**src/rtl/div_seq6_pkg.sv**
```systemverilog
// Shared definitions for the sequential restoring divider.
//   state_t       : controller states (IDLE, RUN, DONE)
//   WIDTH_DEFAULT : default operand/result width
package div_seq6_pkg;

  localparam int WIDTH_DEFAULT = 6;

  typedef enum logic [1:0] {
    IDLE = 2'd0,
    RUN  = 2'd1,
    DONE = 2'd2
  } state_t;

endpackage

```
**src/rtl/div_seq6_sub_unit.sv**
```systemverilog
// Ripple-borrow subtractor built from full-adder cells: diff = a - b,
// computed as a + ~b + 1.
//   a, b   : N-bit unsigned operands
//   diff   : N-bit difference
//   borrow : 1 when a < b (carry out of the top cell is 0)
module sub_unit #(
  parameter int N = 7
) (
  input  logic [N-1:0] a,
  input  logic [N-1:0] b,
  output logic [N-1:0] diff,
  output logic         borrow
);

  logic [N:0] carry;

  assign carry[0] = 1'b1;

  for (genvar i = 0; i < N; i++) begin : g_cell
    logic b_inv;
    assign b_inv      = ~b[i];
    assign diff[i]    = a[i] ^ b_inv ^ carry[i];
    assign carry[i+1] = (a[i] & b_inv) | (a[i] & carry[i]) | (b_inv & carry[i]);
  end

  assign borrow = ~carry[N];

endmodule

```
**src/rtl/div_seq6.sv**
```systemverilog
// Sequential unsigned restoring divider, one quotient bit per clock.
//   clk, rst_n  : clock, asynchronous active-low reset
//   start       : request, sampled only in IDLE; dividend/divisor captured with it
//   busy        : high from start acceptance through the DONE cycle
//   done        : one-cycle pulse, results valid
//   quotient    : result, held until the next accepted start
//   remainder   : result, held until the next accepted start
//   div_by_zero : last operation had divisor 0
module div_seq6
  import div_seq6_pkg::*;
#(
  parameter int WIDTH = WIDTH_DEFAULT
) (
  input  logic             clk,
  input  logic             rst_n,
  input  logic             start,
  input  logic [WIDTH-1:0] dividend,
  input  logic [WIDTH-1:0] divisor,
  output logic             busy,
  output logic             done,
  output logic [WIDTH-1:0] quotient,
  output logic [WIDTH-1:0] remainder,
  output logic             div_by_zero
);

  localparam int CW = $clog2(WIDTH + 1);

  state_t state, state_next;

  logic [WIDTH:0]   a_reg;
  logic [WIDTH-1:0] q_reg;
  logic [WIDTH-1:0] m_reg;
  logic [CW-1:0]    count;

  logic [WIDTH:0]   a_shift;
  logic [WIDTH:0]   trial;
  logic             borrow;
  logic [WIDTH:0]   a_next;
  logic [WIDTH-1:0] q_next;
  logic             last_iter;

  // Shift {A,Q} left by one; the MSB of Q moves into the LSB of A.
  assign a_shift = (a_reg << 1) | {{WIDTH{1'b0}}, q_reg[WIDTH-1]};

  sub_unit #(.N(WIDTH + 1)) u_sub (
    .a      (a_shift),
    .b      ({1'b0, m_reg}),
    .diff   (trial),
    .borrow (borrow)
  );

  // Restore on borrow: keep the shifted A and shift a 0 into Q.
  assign a_next    = borrow ? a_shift : trial;
  assign q_next    = {q_reg[WIDTH-2:0], ~borrow};
  assign last_iter = (count == CW'(1));

  always_ff @(posedge clk or negedge rst_n) begin
    if (!rst_n) state <= IDLE;
    else        state <= state_next;
  end

  always_comb begin
    state_next = state;
    case (state)
      IDLE:    if (start) state_next = (divisor == '0) ? DONE : RUN;
      RUN:     if (last_iter) state_next = DONE;
      DONE:    state_next = IDLE;
      default: state_next = IDLE;
    endcase
  end

  always_ff @(posedge clk or negedge rst_n) begin
    if (!rst_n) begin
      a_reg       <= '0;
      q_reg       <= '0;
      m_reg       <= '0;
      count       <= '0;
      quotient    <= '0;
      remainder   <= '0;
      div_by_zero <= 1'b0;
    end else begin
      case (state)
        IDLE: begin
          if (start) begin
            a_reg       <= '0;
            q_reg       <= dividend;
            m_reg       <= divisor;
            count       <= CW'(WIDTH);
            div_by_zero <= 1'b0;
            if (divisor == '0) begin
              quotient    <= '1;
              remainder   <= dividend;
              div_by_zero <= 1'b1;
            end
          end
        end
        RUN: begin
          a_reg <= a_next;
          q_reg <= q_next;
          count <= count - CW'(1);
          if (last_iter) begin
            quotient  <= q_next;
            remainder <= a_next[WIDTH-1:0];
          end
        end
        default: ;
      endcase
    end
  end

  assign busy = (state != IDLE);
  assign done = (state == DONE);

endmodule

```
**config.mk**
```make
export PLATFORM = asap7
export DESIGN_NAME = div_seq6
export DESIGN_NICKNAME = d
export VERILOG_FILES = /design/src/rtl/div_seq6_pkg.sv /design/src/rtl/div_seq6_sub_unit.sv /design/src/rtl/div_seq6.sv
export SDC_FILE = /design/constraint.sdc
export NUM_CORES = 1
export LEC_CHECK = 0
export BUFFER_PORTS_ARGS = -buffer_cell BUFx3_ASAP7_75t_R
export CAP_MARGIN = 20
export CORE_UTILIZATION = 40
export CORNER = TC
export DETAILED_ROUTE_END_ITERATION = 10
export MAX_ROUTING_LAYER = M5
export PLACE_DENSITY = 0.64
export SYNTH_ARGS = -nofsm -noshare
export SYNTH_HDL_FRONTEND = slang
export SYNTH_SLANG_ARGS = --single-unit
```
**constraint.sdc**
```tcl
# times in ps, capacitances in fF
create_clock -name clk -period 535 [get_ports clk]
set_clock_uncertainty 20 [all_clocks]
set_input_delay 80.25 -clock clk [delete_from_list [all_inputs] [get_ports clk]]
set_output_delay 80.25 -clock clk [all_outputs]
set_load 3 [all_outputs]
```
**asap7_excerpts/config.mk**
```make
# Some lines of asap7/config.mk
# A value set with ?= is a default, which the design's own settings replace.
export DONT_USE_CELLS          = *x1p*_ASAP7* *xp*_ASAP7*
export DONT_USE_CELLS          += SDF* ICG*
export IO_PLACER_H             ?= M4
export IO_PLACER_V             ?= M5
export MIN_ROUTING_LAYER       ?= M2
export MIN_CLK_ROUTING_LAYER   ?= M4
export MAX_ROUTING_LAYER       ?= M7
```
**asap7_excerpts/tech.lef**
```lef
# Some lines of asap7/lef/asap7_tech_1x_201209.lef
LAYER M2
  TYPE ROUTING ;
  DIRECTION HORIZONTAL ;
  WIDTH 0.018 ;
  PITCH 0.045 0.036 ;
END M2
LAYER M3
  TYPE ROUTING ;
  DIRECTION VERTICAL ;
  PITCH 0.036 ;
  WIDTH 0.018 ;
END M3
LAYER M4
  TYPE ROUTING ;
  DIRECTION HORIZONTAL ;
  PITCH 0.048 ;
  WIDTH 0.024 ;
END M4
LAYER M5
  TYPE ROUTING ;
  DIRECTION VERTICAL ;
  PITCH 0.048 ;
  WIDTH 0.024 ;
END M5
LAYER M6
  TYPE ROUTING ;
  DIRECTION HORIZONTAL ;
  PITCH 0.064 ;
  WIDTH 0.032 ;
END M6
LAYER M7
  TYPE ROUTING ;
  DIRECTION VERTICAL ;
  PITCH 0.064 ;
  WIDTH 0.032 ;
  TYPE ROUTING ;
  DIRECTION VERTICAL ;
END M7
# Some lines of asap7/lef/asap7sc7p5t_28_R_1x_220121a.lef
SITE asap7sc7p5t
  CLASS CORE ;
  SIZE 0.054 BY 0.270 ;
END asap7sc7p5t
```
**asap7_excerpts/setRC.tcl**
```tcl
# Some lines of asap7/setRC.tcl
# Resistance in kohm and capacitance in fF, per um of wire. Final timing uses extracted values instead.
set_layer_rc -layer M2 -resistance 4.62311E-02 -capacitance 1.84542E-01
set_layer_rc -layer M3 -resistance 3.63251E-02 -capacitance 1.53955E-01
set_layer_rc -layer M4 -resistance 2.03083E-02 -capacitance 1.89434E-01
set_layer_rc -layer M5 -resistance 1.93005E-02 -capacitance 1.71593E-01
set_layer_rc -layer M6 -resistance 1.18619E-02 -capacitance 1.76146E-01
set_layer_rc -layer M7 -resistance 1.25311E-02 -capacitance 1.47030E-01
set_wire_rc -signal -resistance 3.23151E-02 -capacitance 1.73323E-01
set_wire_rc -clock -resistance 5.13971E-02 -capacitance 1.44549E-01
```
**asap7_excerpts/cells.lib**
```liberty
/* Parts of the Liberty data used for synthesis and timing (excerpt, values as in the source).
   Cells: for some kinds of gate, the type with the most total area after synthesis (run 1). It also
   covers part of the worst setup path after layout (run 1). Delay tables are given for some arcs of
   that path. The other tables are samples, cut to their first index points. All files have the
   units and conditions of the first. Everything else is left out. */
/* asap7/lib/NLDM/asap7sc7p5t_AO_RVT_TT_nldm_211120.lib.gz */
library (asap7sc7p5t_AO_RVT_TT_nldm_211120) {
  delay_model : table_lookup;
  capacitive_load_unit (1,ff);
  leakage_power_unit : "1pW";
  time_unit : "1ps";
  voltage_unit : "1V";
  nom_temperature : 25;
  nom_voltage : 0.7;
  operating_conditions (PVT_0P7V_25C) {
    process : 1;
    temperature : 25;
    voltage : 0.7;
  }
  power_lut_template (power_template_7x7_x1) {
    variable_1 : input_transition_time;
    variable_2 : total_output_net_capacitance;
  }
  cell (AO21x1_ASAP7_75t_R) {
    area : 0.08748;
    leakage_power () {
      value : 121.333;
    }
    pin (Y) {
      direction : output;
      function : "(A1 * A2) + (B)";
      internal_power () {
        related_pin : "B";
        when : "(!A1 * !A2)";
        rise_power (power_template_7x7_x1) {
          index_1 ("5, 10");
          index_2 ("0.72, 1.44");
          values ( \
            "0.101072, 0.105126", \
            "0.096912, 0.100737" \
          );
        }
      }
    }
    pin (A1) {
      direction : input;
      capacitance : 0.556025;
    }
    pin (A2) {
      direction : input;
      capacitance : 0.57002;
    }
    pin (B) {
      direction : input;
      capacitance : 0.570737;
    }
  }
}
/* asap7/lib/NLDM/asap7sc7p5t_INVBUF_RVT_TT_nldm_220122.lib.gz */
library (asap7sc7p5t_INVBUF_RVT_TT_nldm_211120) {
  cell (INVx1_ASAP7_75t_R) {
    area : 0.04374;
    leakage_power () {
      value : 51.1588;
    }
    pin (Y) {
      direction : output;
      function : "!A";
    }
    pin (A) {
      direction : input;
      capacitance : 0.619928;
    }
  }
}
/* asap7/lib/NLDM/asap7sc7p5t_SEQ_RVT_TT_nldm_220123.lib */
library (asap7sc7p5t_SEQ_RVT_TT_nldm_220123) {
  lu_table_template (delay_template_7x7) {
    variable_1 : input_net_transition;
    variable_2 : total_output_net_capacitance;
  }
  power_lut_template (passive_power_template_7x1) {
    variable_1 : input_transition_time;
  }
  cell (DFFASRHQNx1_ASAP7_75t_R) {
    area : 0.37908;
    leakage_power () {
      value : 288.555;
    }
    pin (QN) {
      direction : output;
      function : "IQN";
      timing () {
        related_pin : "CLK";
        timing_sense : non_unate;
        timing_type : rising_edge;
        cell_fall (delay_template_7x7) {
          index_1 ("5, 10, 20, 40, 80, 160, 320");
          index_2 ("0.72, 1.44, 2.88, 5.76, 11.52, 23.04, 46.08");
          values ( \
            "52.3163, 58.133, 67.2161, 80.6453, 102.26, 141.037, 216.121", \
            "54.0278, 59.8579, 68.9454, 82.3745, 103.994, 142.767, 217.848", \
            "57.3852, 63.2169, 72.3062, 85.7377, 107.359, 146.133, 221.215", \
            "63.0432, 68.8819, 77.9739, 91.4094, 113.046, 151.79, 226.828", \
            "71.2421, 77.1001, 86.1947, 99.6339, 121.274, 160.028, 235.072", \
            "82.509, 88.3227, 97.4044, 110.844, 132.466, 171.227, 246.26", \
            "97.6352, 103.419, 112.47, 125.896, 147.549, 186.348, 261.403" \
          );
        }
      }
    }
    pin (CLK) {
      direction : input;
      capacitance : 0.462899;
      internal_power () {
        when : "(!D * !RESETN * !SETN * !QN)";
        rise_power (passive_power_template_7x1) {
          index_1 ("5, 10");
          values ( \
            "0.267014, 0.264108" \
          );
        }
      }
    }
    pin (D) {
      direction : input;
      capacitance : 0.561679;
    }
    pin (RESETN) {
      direction : input;
      capacitance : 0.73979;
    }
    pin (SETN) {
      direction : input;
      capacitance : 1.07945;
    }
    ff (IQN,IQNN) {
      clear : "!SETN";
      clocked_on : "CLK";
      next_state : "!D";
      preset : "!RESETN";
    }
  }
}
/* asap7/lib/NLDM/asap7sc7p5t_SIMPLE_RVT_TT_nldm_211120.lib.gz */
library (asap7sc7p5t_SIMPLE_RVT_TT_nldm_211120) {
  lu_table_template (delay_template_7x7_x1) {
    variable_1 : input_net_transition;
    variable_2 : total_output_net_capacitance;
  }
  cell (AND2x2_ASAP7_75t_R) {
    area : 0.08748;
    pin (Y) {
      direction : output;
      function : "(A * B)";
      timing () {
        related_pin : "A";
        timing_sense : positive_unate;
        timing_type : combinational;
        cell_fall (delay_template_7x7_x1) {
          index_1 ("5, 10, 20, 40, 80, 160, 320");
          index_2 ("1.44, 2.88, 5.76, 11.52, 23.04, 46.08, 92.16");
          values ( \
            "19.9919, 23.1239, 28.4419, 38.1415, 57.0317, 94.551, 169.473", \
            "21.725, 24.9537, 30.1952, 40.002, 58.8645, 96.4032, 171.287", \
            "25.4196, 28.5315, 33.8085, 43.554, 62.4467, 99.9708, 174.893", \
            "32.0602, 35.2617, 40.5906, 50.3558, 69.2527, 106.786, 181.715", \
            "42.0096, 45.4473, 51.0381, 60.9304, 79.8153, 117.313, 192.227", \
            "56.0245, 59.8294, 65.762, 75.786, 94.7709, 132.358, 207.182", \
            "75.3548, 79.7091, 86.2756, 96.7841, 115.751, 153.2, 228.1" \
          );
        }
      }
    }
    pin (A) {
      direction : input;
      capacitance : 0.483326;
    }
    pin (B) {
      direction : input;
      capacitance : 0.526322;
    }
  }
  cell (FAx1_ASAP7_75t_R) {
    area : 0.20412;
    leakage_power () {
      value : 212.189;
    }
    pin (CON) {
      direction : output;
      function : "(!A * !B) + (!A * !CI) + (!B * !CI)";
    }
    pin (SN) {
      direction : output;
      function : "(A * B * !CI) + (A * !B * CI) + (!A * B * CI) + (!A * !B * !CI)";
    }
    pin (A) {
      direction : input;
      capacitance : 1.82696;
    }
    pin (B) {
      direction : input;
      capacitance : 1.99671;
    }
    pin (CI) {
      direction : input;
      capacitance : 1.49446;
    }
  }
  cell (NAND2x1_ASAP7_75t_R) {
    area : 0.08748;
    leakage_power () {
      value : 91.2355;
    }
    pin (Y) {
      direction : output;
      function : "(!A) + (!B)";
    }
    pin (A) {
      direction : input;
      capacitance : 0.990183;
    }
    pin (B) {
      direction : input;
      capacitance : 0.990331;
    }
  }
}
```
-- Cells and area after synthesis (run 1), for the excerpt's cell types
- instances and area (library cell ; count ; area (µm²)):
    DFFASRHQNx1 ; 36 ; 13.647
    AO21x1 ; 18 ; 1.575
    NAND2x1 ; 17 ; 1.487
    INVx1 ; 33 ; 1.443
    FAx1 ; 4 ; 0.816
    AND2x2 ; 4 ; 0.350
    other types (24) ; 72 ; 8.092
    all cells ; 184 ; 27.410

-- Slew, load and delay along the final worst setup path (run 1)
Extracted parasitics: loads include the wires, and delays are computed at the effective capacitance, not at the whole load.
- path type: reg-to-reg
- clock arrival at the launching flip-flop: 51.7 ps
- arc by arc (library cell ; timing arc ; edge in and out ; input wire delay (ps) ; input transition (ps) ; load (fF) ; arc delay (ps)):
    DFFASRHQNx1 ; CLK->QN ; rise->fall ; 0.0 ; 32.8 ; 2.68 ; 74.6
    AND2x2 ; A->Y ; fall->fall ; 0.1 ; 37.1 ; 1.67 ; 31.6
    FAx1 ; CI->CON ; fall->rise ; 0.2 ; 11.5 ; 0.66 ; 20.0
    INVx1 ; A->Y ; rise->fall ; 0.0 ; 36.3 ; 1.63 ; 17.8
    FAx1 ; CI->CON ; fall->rise ; 0.1 ; 19.9 ; 0.76 ; 23.4
    INVx1 ; A->Y ; rise->fall ; 0.1 ; 37.5 ; 1.58 ; 17.9
    FAx1 ; CI->CON ; fall->rise ; 0.1 ; 19.9 ; 0.66 ; 22.6
    INVx1 ; A->Y ; rise->fall ; 0.0 ; 36.3 ; 1.59 ; 17.6
    FAx1 ; CI->CON ; fall->rise ; 0.1 ; 19.7 ; 3.26 ; 43.2
    XNOR2x2 ; B->Y ; rise->fall ; 0.1 ; 76.4 ; 2.84 ; 50.7
    OR3x1 ; C->Y ; fall->fall ; 0.3 ; 17.5 ; 0.57 ; 29.9
    AO21x1 ; A1->Y ; fall->fall ; 0.0 ; 11.3 ; 0.61 ; 21.1
    AO21x1 ; A2->Y ; fall->fall ; 0.0 ; 10.9 ; 1.31 ; 23.0
    OAI21x1 ; B->Y ; fall->rise ; 0.1 ; 14.8 ; 0.60 ; 8.5
- data arrival time: 454.9 ps
- required time: 548.2 ps
- setup slack: 93.4 ps

==> impl_metrics.toml, run 1 <==
[outcome]
status = "finished clean"

[routing]
via_count = 1819
first_pass_iters = 4
via_per_inst = 5.91
wl_per_cell_um = 1.54
drc = 0
detail-route-antenna-nets = 0
routed_wl_um = 474
drtIter0Drc = 54

[power_and_ir_drop]
power_frac_comb = 0.552
leakage_nw = 20.2
power_switching_w = 0.000191
powerDensity_mw_per_mm2 = 14000
switching_share = 0.413
clkPwrFrac = 0.096
vdd_drop_max_uv = 2970
p_seq_frac = 0.352
p_int_w = 0.000272

[yosys]
synth-seq-area-share = 0.498
synth_top_area_frac = 0.498
synth.largest_area_cell = "DFFASRHQNx1"
syn-cell-area_um2 = 27.4
synth.ff_latch_count = 36
synthCells = 184
ys_warn_count = 1
ys_types = 30
avgSynthCellArea_um2 = 0.149
ys.flop_type = "DFFASRHQNx1"
synthArstFlopShare = 1.00
synth_area_leaders = "DFFASRHQNx1 (50%), AO21x1 (5.7%), NAND2x1 (5.4%), INVx1 (5.3%), AOI21x1 (3.4%)"

[finish]
nNetsFinal = 267
drive_gt1_frac = 0.254
final_util = 0.496
stdcell_area_um2 = 33.0
antenna_cells = 0
syn2layout_area_growth_pct = 20.3
layout_common_cells = "DFFASRHQNx1 (36), TIEHIx1 (36), INVx1 (33), BUFx3 (29), AO21x1 (18)"

[clock_network]
hold_buffers = 0
path_clk_slew_ps = 33
post-cts-setup-buffers = 0
cts.path.max_buffers = 2
clock-sinks = 36
root_buffer = "BUFx2"
h-tree-depth = 2
clock_latency_ps = 52
cts_tree = "built"
cts_resized = 0
numCtsBuffers = 5

[placed_design]
placed_area_um2 = 32.3
dp_hpwl_um = 345
pre_cts_ws_ps = 93.6
routabilityCongestion = 0.537
io_buffers = 29

[worst_setup_path]
end_kind = "register"
path_max_fanout = 4
crit_start = "q_reg[5]"
required_ps = 548
reg2reg_from = "q_reg[5]"
worstPathArrival_ps = 455
crit_path_start_kind = "register"
worstSetupPathType = "register to register"

[global_route]
grt_pass1_wl_um = 789
grt_overflow = 0
grt_max_degree = 37
grt_pass1_vias = 1709
track_usage = 0.0750

[sta]
finalSetupViolCount = 0
worstMarginPinSlew_ps = 142
layout_min_cycle_time_ps = 442
hold_viol = 0
fmax_ghz = 2.26
report.final.slew_viol_count = 0
maxSlewHeadroom = 0.558
rsz0062_at_grt = "false"
tns_ps = 0
fin_ws_ps = 93.4
min_period_over_period = 0.826

[floorplan]
fp.dieArea_um2 = 106
die_width_um = 10.3
io_pins = 30
die-height_um = 10.3
start_util = 0.412
core-area_um2 = 66.5
rows = 30

[flow_run]
cap_viol_max_count = 0

[hold_path]
hp-class = "primary input to asynchronous set/reset pin"
## cell usage after synthesis (2+ instances only)
cell type	count
DFFASRHQNx1	36
INVx1	33
AO21x1	18
NAND2x1	17
NOR2x1	9
AOI21x1	8
OA21x2	7
OR3x1	6
AND3x1	5
AO22x1	5
OA211x2	5
AND2x2	4
FAx1	4
OA22x2	4
AO32x1	3
BUFx2	3
BUFx6f	2
OAI21x1	2
XNOR2x2	2
## worst max-delay path: stages (launching register included)
cell,delay (ps)
DFFASRHQNx1,75
AND2x2,32
FAx1,20
INVx1,18
FAx1,23
INVx1,18
FAx1,23
INVx1,18
FAx1,43
XNOR2x2,51
OR3x1,30
AO21x1,21
AO21x1,23
OAI21x1,8
## path summary, 6_finish.rpt
| check | endpoint | slack [ps] | depth (start not counted) |
|---|---|---|---|
| worst max-delay path | remainder[5] | 93 | 13 |
| worst min-delay path | quotient[3] | 15 | 1 |
| worst max register to register | remainder[5] | 93 | 13 |
| worst min register to register | quotient[5] | 36 | 1 |
| max in group asynchronous | state[1] | 441 | 1 |
| min in group clk | m_reg[4] | 22 | 2 |
## power groups by stage
stage	registers (W)	logic [W]	clock network [W]
6_report	0.000163	0.000256	0.0000443
5_1_grt	0.000166	0.000270	0.0000477
4_1_cts	0.000163	0.000257	0.0000452
3_5_place_dp	0.000166	0.000257	0
3_3_place_gp	0.000166	0.000256	0
2_1_floorplan	0.000161	0.000229	0
## per-stage QoR
| step | power, W | instances | hold WS, ps |
|---|---|---|---|
| floorplan | 0.000390 | 219 | 34.8 |
| global placement | 0.000422 | 301 | 37.2 |
| detailed placement | 0.000423 | 301 | 38.1 |
| CTS | 0.000466 | 308 | 16.7 |
| global route | 0.000483 | 308 | 16.6 |
| finish | 0.000463 | 308 | 14.5 |
## cell type report
type	instances	area (um^2)
Clock buffer	7	0.642
Inverter	34	1.53
Sequential cell	36	13.6
Multi-Input combinational cell	106	11.3
Timing Repair Buffer	29	2.54
Tap cell	60	1.75
Fill cell	382	33.5
Tie cell	36	1.57
## per-layer routing
layer | vias to the layer above | GRT usage | routed length, um | share of wire
M1 | 685 | - | - | -
M2 | 1036 | 0.145 | 207 | 0.44
M3 | 82 | 0.104 | 224 | 0.47
M4 | 16 | 0.0176 | 28 | 0.059
M5 | 0 | 0.0167 | 14 | 0.030
M6 | 0 | - | 0 | 0
M7 | - | - | 0 | 0
## cells by family (layout without fill, tap and decap cells)
logic type | Yosys count | in the layout | synth area share
other | 1 | 36 | 0.00160
and+or+nand+nor | 44 | 44 | 0.143
adders and majority gates | 4 | 4 | 0.0298
xor gates and xnor gates | 3 | 3 | 0.0176
DFF | 36 | 36 | 0.498
buffers and inverters | 41 | 70 | 0.0883
AOI/OAI and AO/OA | 55 | 55 | 0.222
Note: power is estimated with default switching activity, not from simulation.
==> inputs of run 2 (changes only) <==
- PLACE_DENSITY: 0.64 -> 0.66
- clock period: 535 -> 380 ps (I/O delays scaled with it)
==> impl_metrics.toml, run 2 (synthesized netlist as in run 1, its figures left out) <==
[clock_network]
cts.path.max_buffers = 2
cts_tree = "built"
root_buffer = "BUFx2"
h-tree-depth = 2
clock_latency_ps = 51
clock-sinks = 36
numCtsBuffers = 5
path_clk_slew_ps = 32

[placed_design]
io_buffers = 29
routabilityCongestion = 0.535
placed_cells = 309
dp_hpwl_um = 352

[sta]
layout_min_cycle_time_ps = 426
min_period_over_period = 1.12
fmax_ghz = 2.35
finalSetupViolCount = 14
worstMarginPinSlew_ps = 138
report.final.slew_viol_count = 0
hold_viol = 0
tns_ps = -507
rsz0062_at_grt = "true"
fin_ws_ps = -46.0
maxSlewHeadroom = 0.568

[routing]
m4_length_um = 31
drtIter0Drc = 55
routed_wl_um = 477
wl_m2_um = 194
drc = 0
topRoutingLayerUsed = "M5"
wl_per_cell_um = 1.48
detail-route-antenna-nets = 0
via_count = 1842
m3_length_um = 238
first_pass_iters = 3
via_per_inst = 5.70

[finish]
layout_common_cells = "BUFx3 (37), DFFASRHQNx1 (36), TIEHIx1 (36), INVx1 (33), AO21x1 (18)"
drive_gt1_frac = 0.319
antenna_cells = 0
nNetsFinal = 282
final_util = 0.517
fin_cells = 323
syn2layout_area_growth_pct = 25.4
layout_commonest_cell = "BUFx3"

[worst_setup_path]
path_cells = "INVx1 > AND2x2 > FAx1 > INVx1 > FAx1 > INVx1 > FAx1 > INVx1 > FAx1 > XNOR2x2 > OR3x1 > AO21x1 > AO21x1 > OAI21x1"
rr_endpoint = "remainder[5]"
crit_path_start_kind = "register"
cp_slowest_cell = "DFFASRHQNx1"
end_kind = "register"
regToRegSetupSlack_ps = -46
cpPeakStageDelay_ps = 64
path_max_fanout = 4
reg2reg_from = "m_reg[0]"
worstPathArrival_ps = 439
required_ps = 393
worstSetupPathType = "register to register"
crit_start = "m_reg[0]"
worstRegToRegCells = 14

[hold_path]
hp-class = "primary input to register"
holdPathStages = 3
worstHoldEndpoint = "remainder[0]"
hold_start = "dividend[0]"

[power_and_ir_drop]
vdd_drop_max_uv = 4300
leakage_nw = 22.0
powerDensity_mw_per_mm2 = 19900

[floorplan]
die_width_um = 10.3
start_util = 0.412
rows = 30
die-height_um = 10.3
fp.dieArea_um2 = 106
core-area_um2 = 66.5
io_pins = 30

[global_route]
track_usage = 0.0770
grt_pass1_vias = 1823
grt_max_degree = 37
grt_pass1_wl_um = 824
grt_overflow = 0

[outcome]
violations = "negative setup slack"
status = "complete, but fails checks"

[flow_run]
cap_viol_max_count = 0
run 2: critical path: cells and delay by family (launching register included):
| kind | cells | cell delay (ps) |
|---|---|---|
| AOI/OAI and AO/OA | 3 | 53 |
| xor gates and xnor gates | 1 | 50 |
| adders and majority gates | 4 | 107 |
| buffers and inverters | 4 | 63 |
| DFF | 1 | 64 |
| and+or+nand+nor | 2 | 51 |
run 2: what timing repair did:
| action | 4_1_cts | 5_1_grt |
|---|---|---|
| resized for setup | 2 | 5 |
| pin swaps | 1 | 2 |
| endpoints found under the hold margin | 41 | 1 |
| setup buffers | 0 | 0 |
| hold buffers | 6 | 1 |
| setup endpoints to repair | 14 | 14 |
run 2: area by class of cell:
cell class | instances | area (um^2)
inverter | 34 | 1.53
clock buffer | 7 | 0.642
multi-input combinational | 106 | 11.5
tap | 60 | 1.75
fill | 377 | 32.1
sequential | 36 | 13.6
tie | 36 | 1.57
timing repair buffer | 44 | 3.75
run 2: worst max-delay path by stage:
stage	to	slack [ps]	cells past startpoint
global placement	remainder[5]	-43	14
finish	remainder[5]	-46	14
global route	remainder[5]	-68	14
detailed placement	remainder[5]	-48	14
floorplan	remainder[5]	-46	13
CTS	remainder[5]	-49	14
run 2: power breakdown:
group          leakage, nW  total (W)  switching, W  internal (W)
Sequential            6.42   0.000226     0.0000378      0.000188
Combinational         14.9   0.000398      0.000205      0.000192
Clock                0.716  0.0000617     0.0000347     0.0000270
run 2: through the flow:
stage / power [W] / hold WS (ps) / instance area [um^2] / setup WS (ps)
floorplan: 0.000548 / 15.8 / 28.9 / -45.5
global placement: 0.000613 / 37.5 / 33.0 / -42.5
detailed placement: 0.000616 / 37.0 / 33.0 / -48.1
CTS: 0.000680 / 0.360 / 34.1 / -48.8
global route: 0.000715 / 2.86 / 34.4 / -67.5
finish: 0.000685 / 6.20 / 34.4 / -46.0
run 2: routing by layer:
metal  up-vias  global-route usage
M1         715                   -
M2        1036               0.134
M3          75               0.117
M4          16              0.0198
M5           0              0.0179
M6           0                   -
M7           -                   -
==> inputs of run 3 (changes only) <==
- PLACE_DENSITY: 0.66 -> 0.65
- SYNTH_HIERARCHICAL: not set -> 1
- SYNTH_MINIMUM_KEEP_SIZE: not set -> 0
==> impl_metrics.toml, run 3 <==
[sta]
rsz0062_at_grt = "true"
hold_viol = 0
finalSetupViolCount = 14
report.final.slew_viol_count = 0
layout_min_cycle_time_ps = 473
min_period_over_period = 1.25
fin_ws_ps = -93.5
worst_hold_slack_ps = 6.41
worstMarginPinSlew_ps = 144
fmax_ghz = 2.11
maxSlewHeadroom = 0.549

[worst_setup_path]
worstRegToRegCells = 19
end_kind = "register"
reg2reg_from = "q_reg[5]"
worstPathArrival_ps = 491
regToRegSetupSlack_ps = -93
required_ps = 397
crit_start = "q_reg[5]"
path_max_fanout = 7
rr_endpoint = "remainder[3]"
worstSetupPathType = "register to register"
crit_path_start_kind = "register"

[finish]
syn2layout_area_growth_pct = 23.3
layout_common_cells = "INVx1 (48), BUFx3 (42), DFFASRHQNx1 (36), TIEHIx1 (36)"
stdcell_area_um2 = 39.5
layout_commonest_cell = "INVx1"
antenna_cells = 0
nNetsFinal = 331
drive_gt1_frac = 0.381

[global_route]
grt_overflow = 0
grt_pass1_wl_um = 987
grt_pass1_vias = 2108
grt_max_degree = 37
track_usage = 0.0828

[clock_network]
clock-sinks = 36
root_buffer = "BUFx2"
cts_tree = "built"
cts.path.max_buffers = 2
h-tree-depth = 2
path_clk_slew_ps = 36
clock_latency_ps = 53
numCtsBuffers = 5

[power_and_ir_drop]
power_frac_comb = 0.625
switching_share = 0.408
clkPwrFrac = 0.082
p_int_w = 0.000460
vdd_drop_max_uv = 3860
leakage_nw = 25.5
power_w = 0.000777
power_switching_w = 0.000317
p_seq_frac = 0.293
powerDensity_mw_per_mm2 = 19700

[yosys]
yosys-top-cells-count = "INVx1 (52), DFFASRHQNx1 (36), AND2x2 (21)"
synth.ff_latch_count = 36
synth.largest_area_cell = "DFFASRHQNx1"
ys_types = 31
avgSynthCellArea_um2 = 0.140
synthCells = 229
ys_warn_count = 33
ys.flop_type = "DFFASRHQNx1"
syn-cell-area_um2 = 32.1
synth-seq-area-share = 0.426
synth_top_area_frac = 0.426
synth_most_common_cell = "INVx1"
synthArstFlopShare = 1.00
synth_area_leaders = "DFFASRHQNx1 (43%), INVx1 (7.1%), AND2x2 (5.7%), OA21x2 (5.7%), AO21x1 (5.2%)"

[outcome]
status = "complete, but fails checks"
violations = "negative setup slack"

[routing]
drc = 0
via_count = 2175
wl_per_cell_um = 1.58
first_pass_iters = 3
drtIter0Drc = 59
detail-route-antenna-nets = 0
via_per_inst = 5.82
routed_wl_um = 592

[hold_path]
hp-class = "primary input to asynchronous set/reset pin"

[floorplan]
start_util = 0.416
io_pins = 30
die-height_um = 11.0
die_width_um = 11.0
rows = 32
fp.dieArea_um2 = 120
core-area_um2 = 77.0

[placed_design]
routabilityCongestion = 0.563
pre_cts_ws_ps = -91.4
io_buffers = 29
dp_hpwl_um = 431
placed_area_um2 = 38.2

[flow_run]
cap_viol_max_count = 0
run 3: area by class of cell:
| class | instances | area, um^2 |
|---|---|---|
| Inverter | 52 | 2.35 |
| Sequential cell | 36 | 13.6 |
| Tap cell | 64 | 1.87 |
| Tie cell | 37 | 1.62 |
| Fill cell | 423 | 37.4 |
| Clock buffer | 7 | 0.642 |
| Timing Repair Buffer | 49 | 4.18 |
| Multi-Input combinational cell | 129 | 15.2 |
run 3: what timing repair did:
item	4_1_cts	5_1_grt
setup endpoints to repair	14	14
pin swaps	6	3
hold endpoints to repair	42	0
resized for setup	1	3
setup buffers	1	0
hold buffers	7	0
run 3: cell families after synthesis:
logic type                 share of synthesized area
AOI/OAI and AO/OA                              0.247
xor gates and xnor gates                      0.0105
adders and majority gates                     0.0382
buffers and inverters                          0.100
DFF                                            0.426
other                                        0.00273
and+or+nand+nor                                0.176
run 3: layer usage:
| metal | part of all wire | track usage | wire, um |
|---|---|---|---|
| M7 | 0 | - | 0 |
| M2 | 0.41 | 0.144 | 240 |
| M3 | 0.50 | 0.127 | 294 |
| M6 | 0 | - | 0 |
| M5 | 0.020 | 0.0169 | 12 |
| M4 | 0.076 | 0.0226 | 45 |
run 3: worst max-delay path by stage:
stage | end | slack, ps | cells after the start
6_report | remainder[3] | -93 | 19
3_3_place_gp | remainder[3] | -84 | 19
2_1_floorplan | remainder[1] | -93 | 19
3_5_place_dp | remainder[2] | -91 | 19
4_1_cts | remainder[2] | -97 | 19
5_1_grt | remainder[3] | -111 | 19
run 3: power groups by stage:
stage	clock, W	combinational, W	sequential (W)
2_1_floorplan	0	0.000401	0.000222
3_3_place_gp	0	0.000474	0.000231
3_5_place_dp	0	0.000478	0.000232
4_1_cts	0.0000640	0.000484	0.000228
5_1_grt	0.0000672	0.000509	0.000231
6_report	0.0000636	0.000486	0.000228
run 3: per-stage QoR:
step	utilization	setup TNS (ps)	instances
after CTS	0.512	-1253	374
after detailed placement	0.496	-1171	359
final	0.514	-1193	374
after global routing	0.514	-1421	374
after floorplan	-	-1151	264
after global placement	0.496	-1079	359
run 3: critical path: stages, from the launching register on:
cell and delay [ps]:
DFFASRHQNx1 70, INVx2 15, INVx2 8, AND2x4 18
FAx1 19, INVx1 17, FAx1 22, INVx1 17
FAx1 22, INVx1 17, FAx1 22, INVx1 17
FAx1 22, INVx1 17, FAx1 28, INVx2 16
INVx3 14, AND2x2 21, OA21x2 23, OA31x2 28
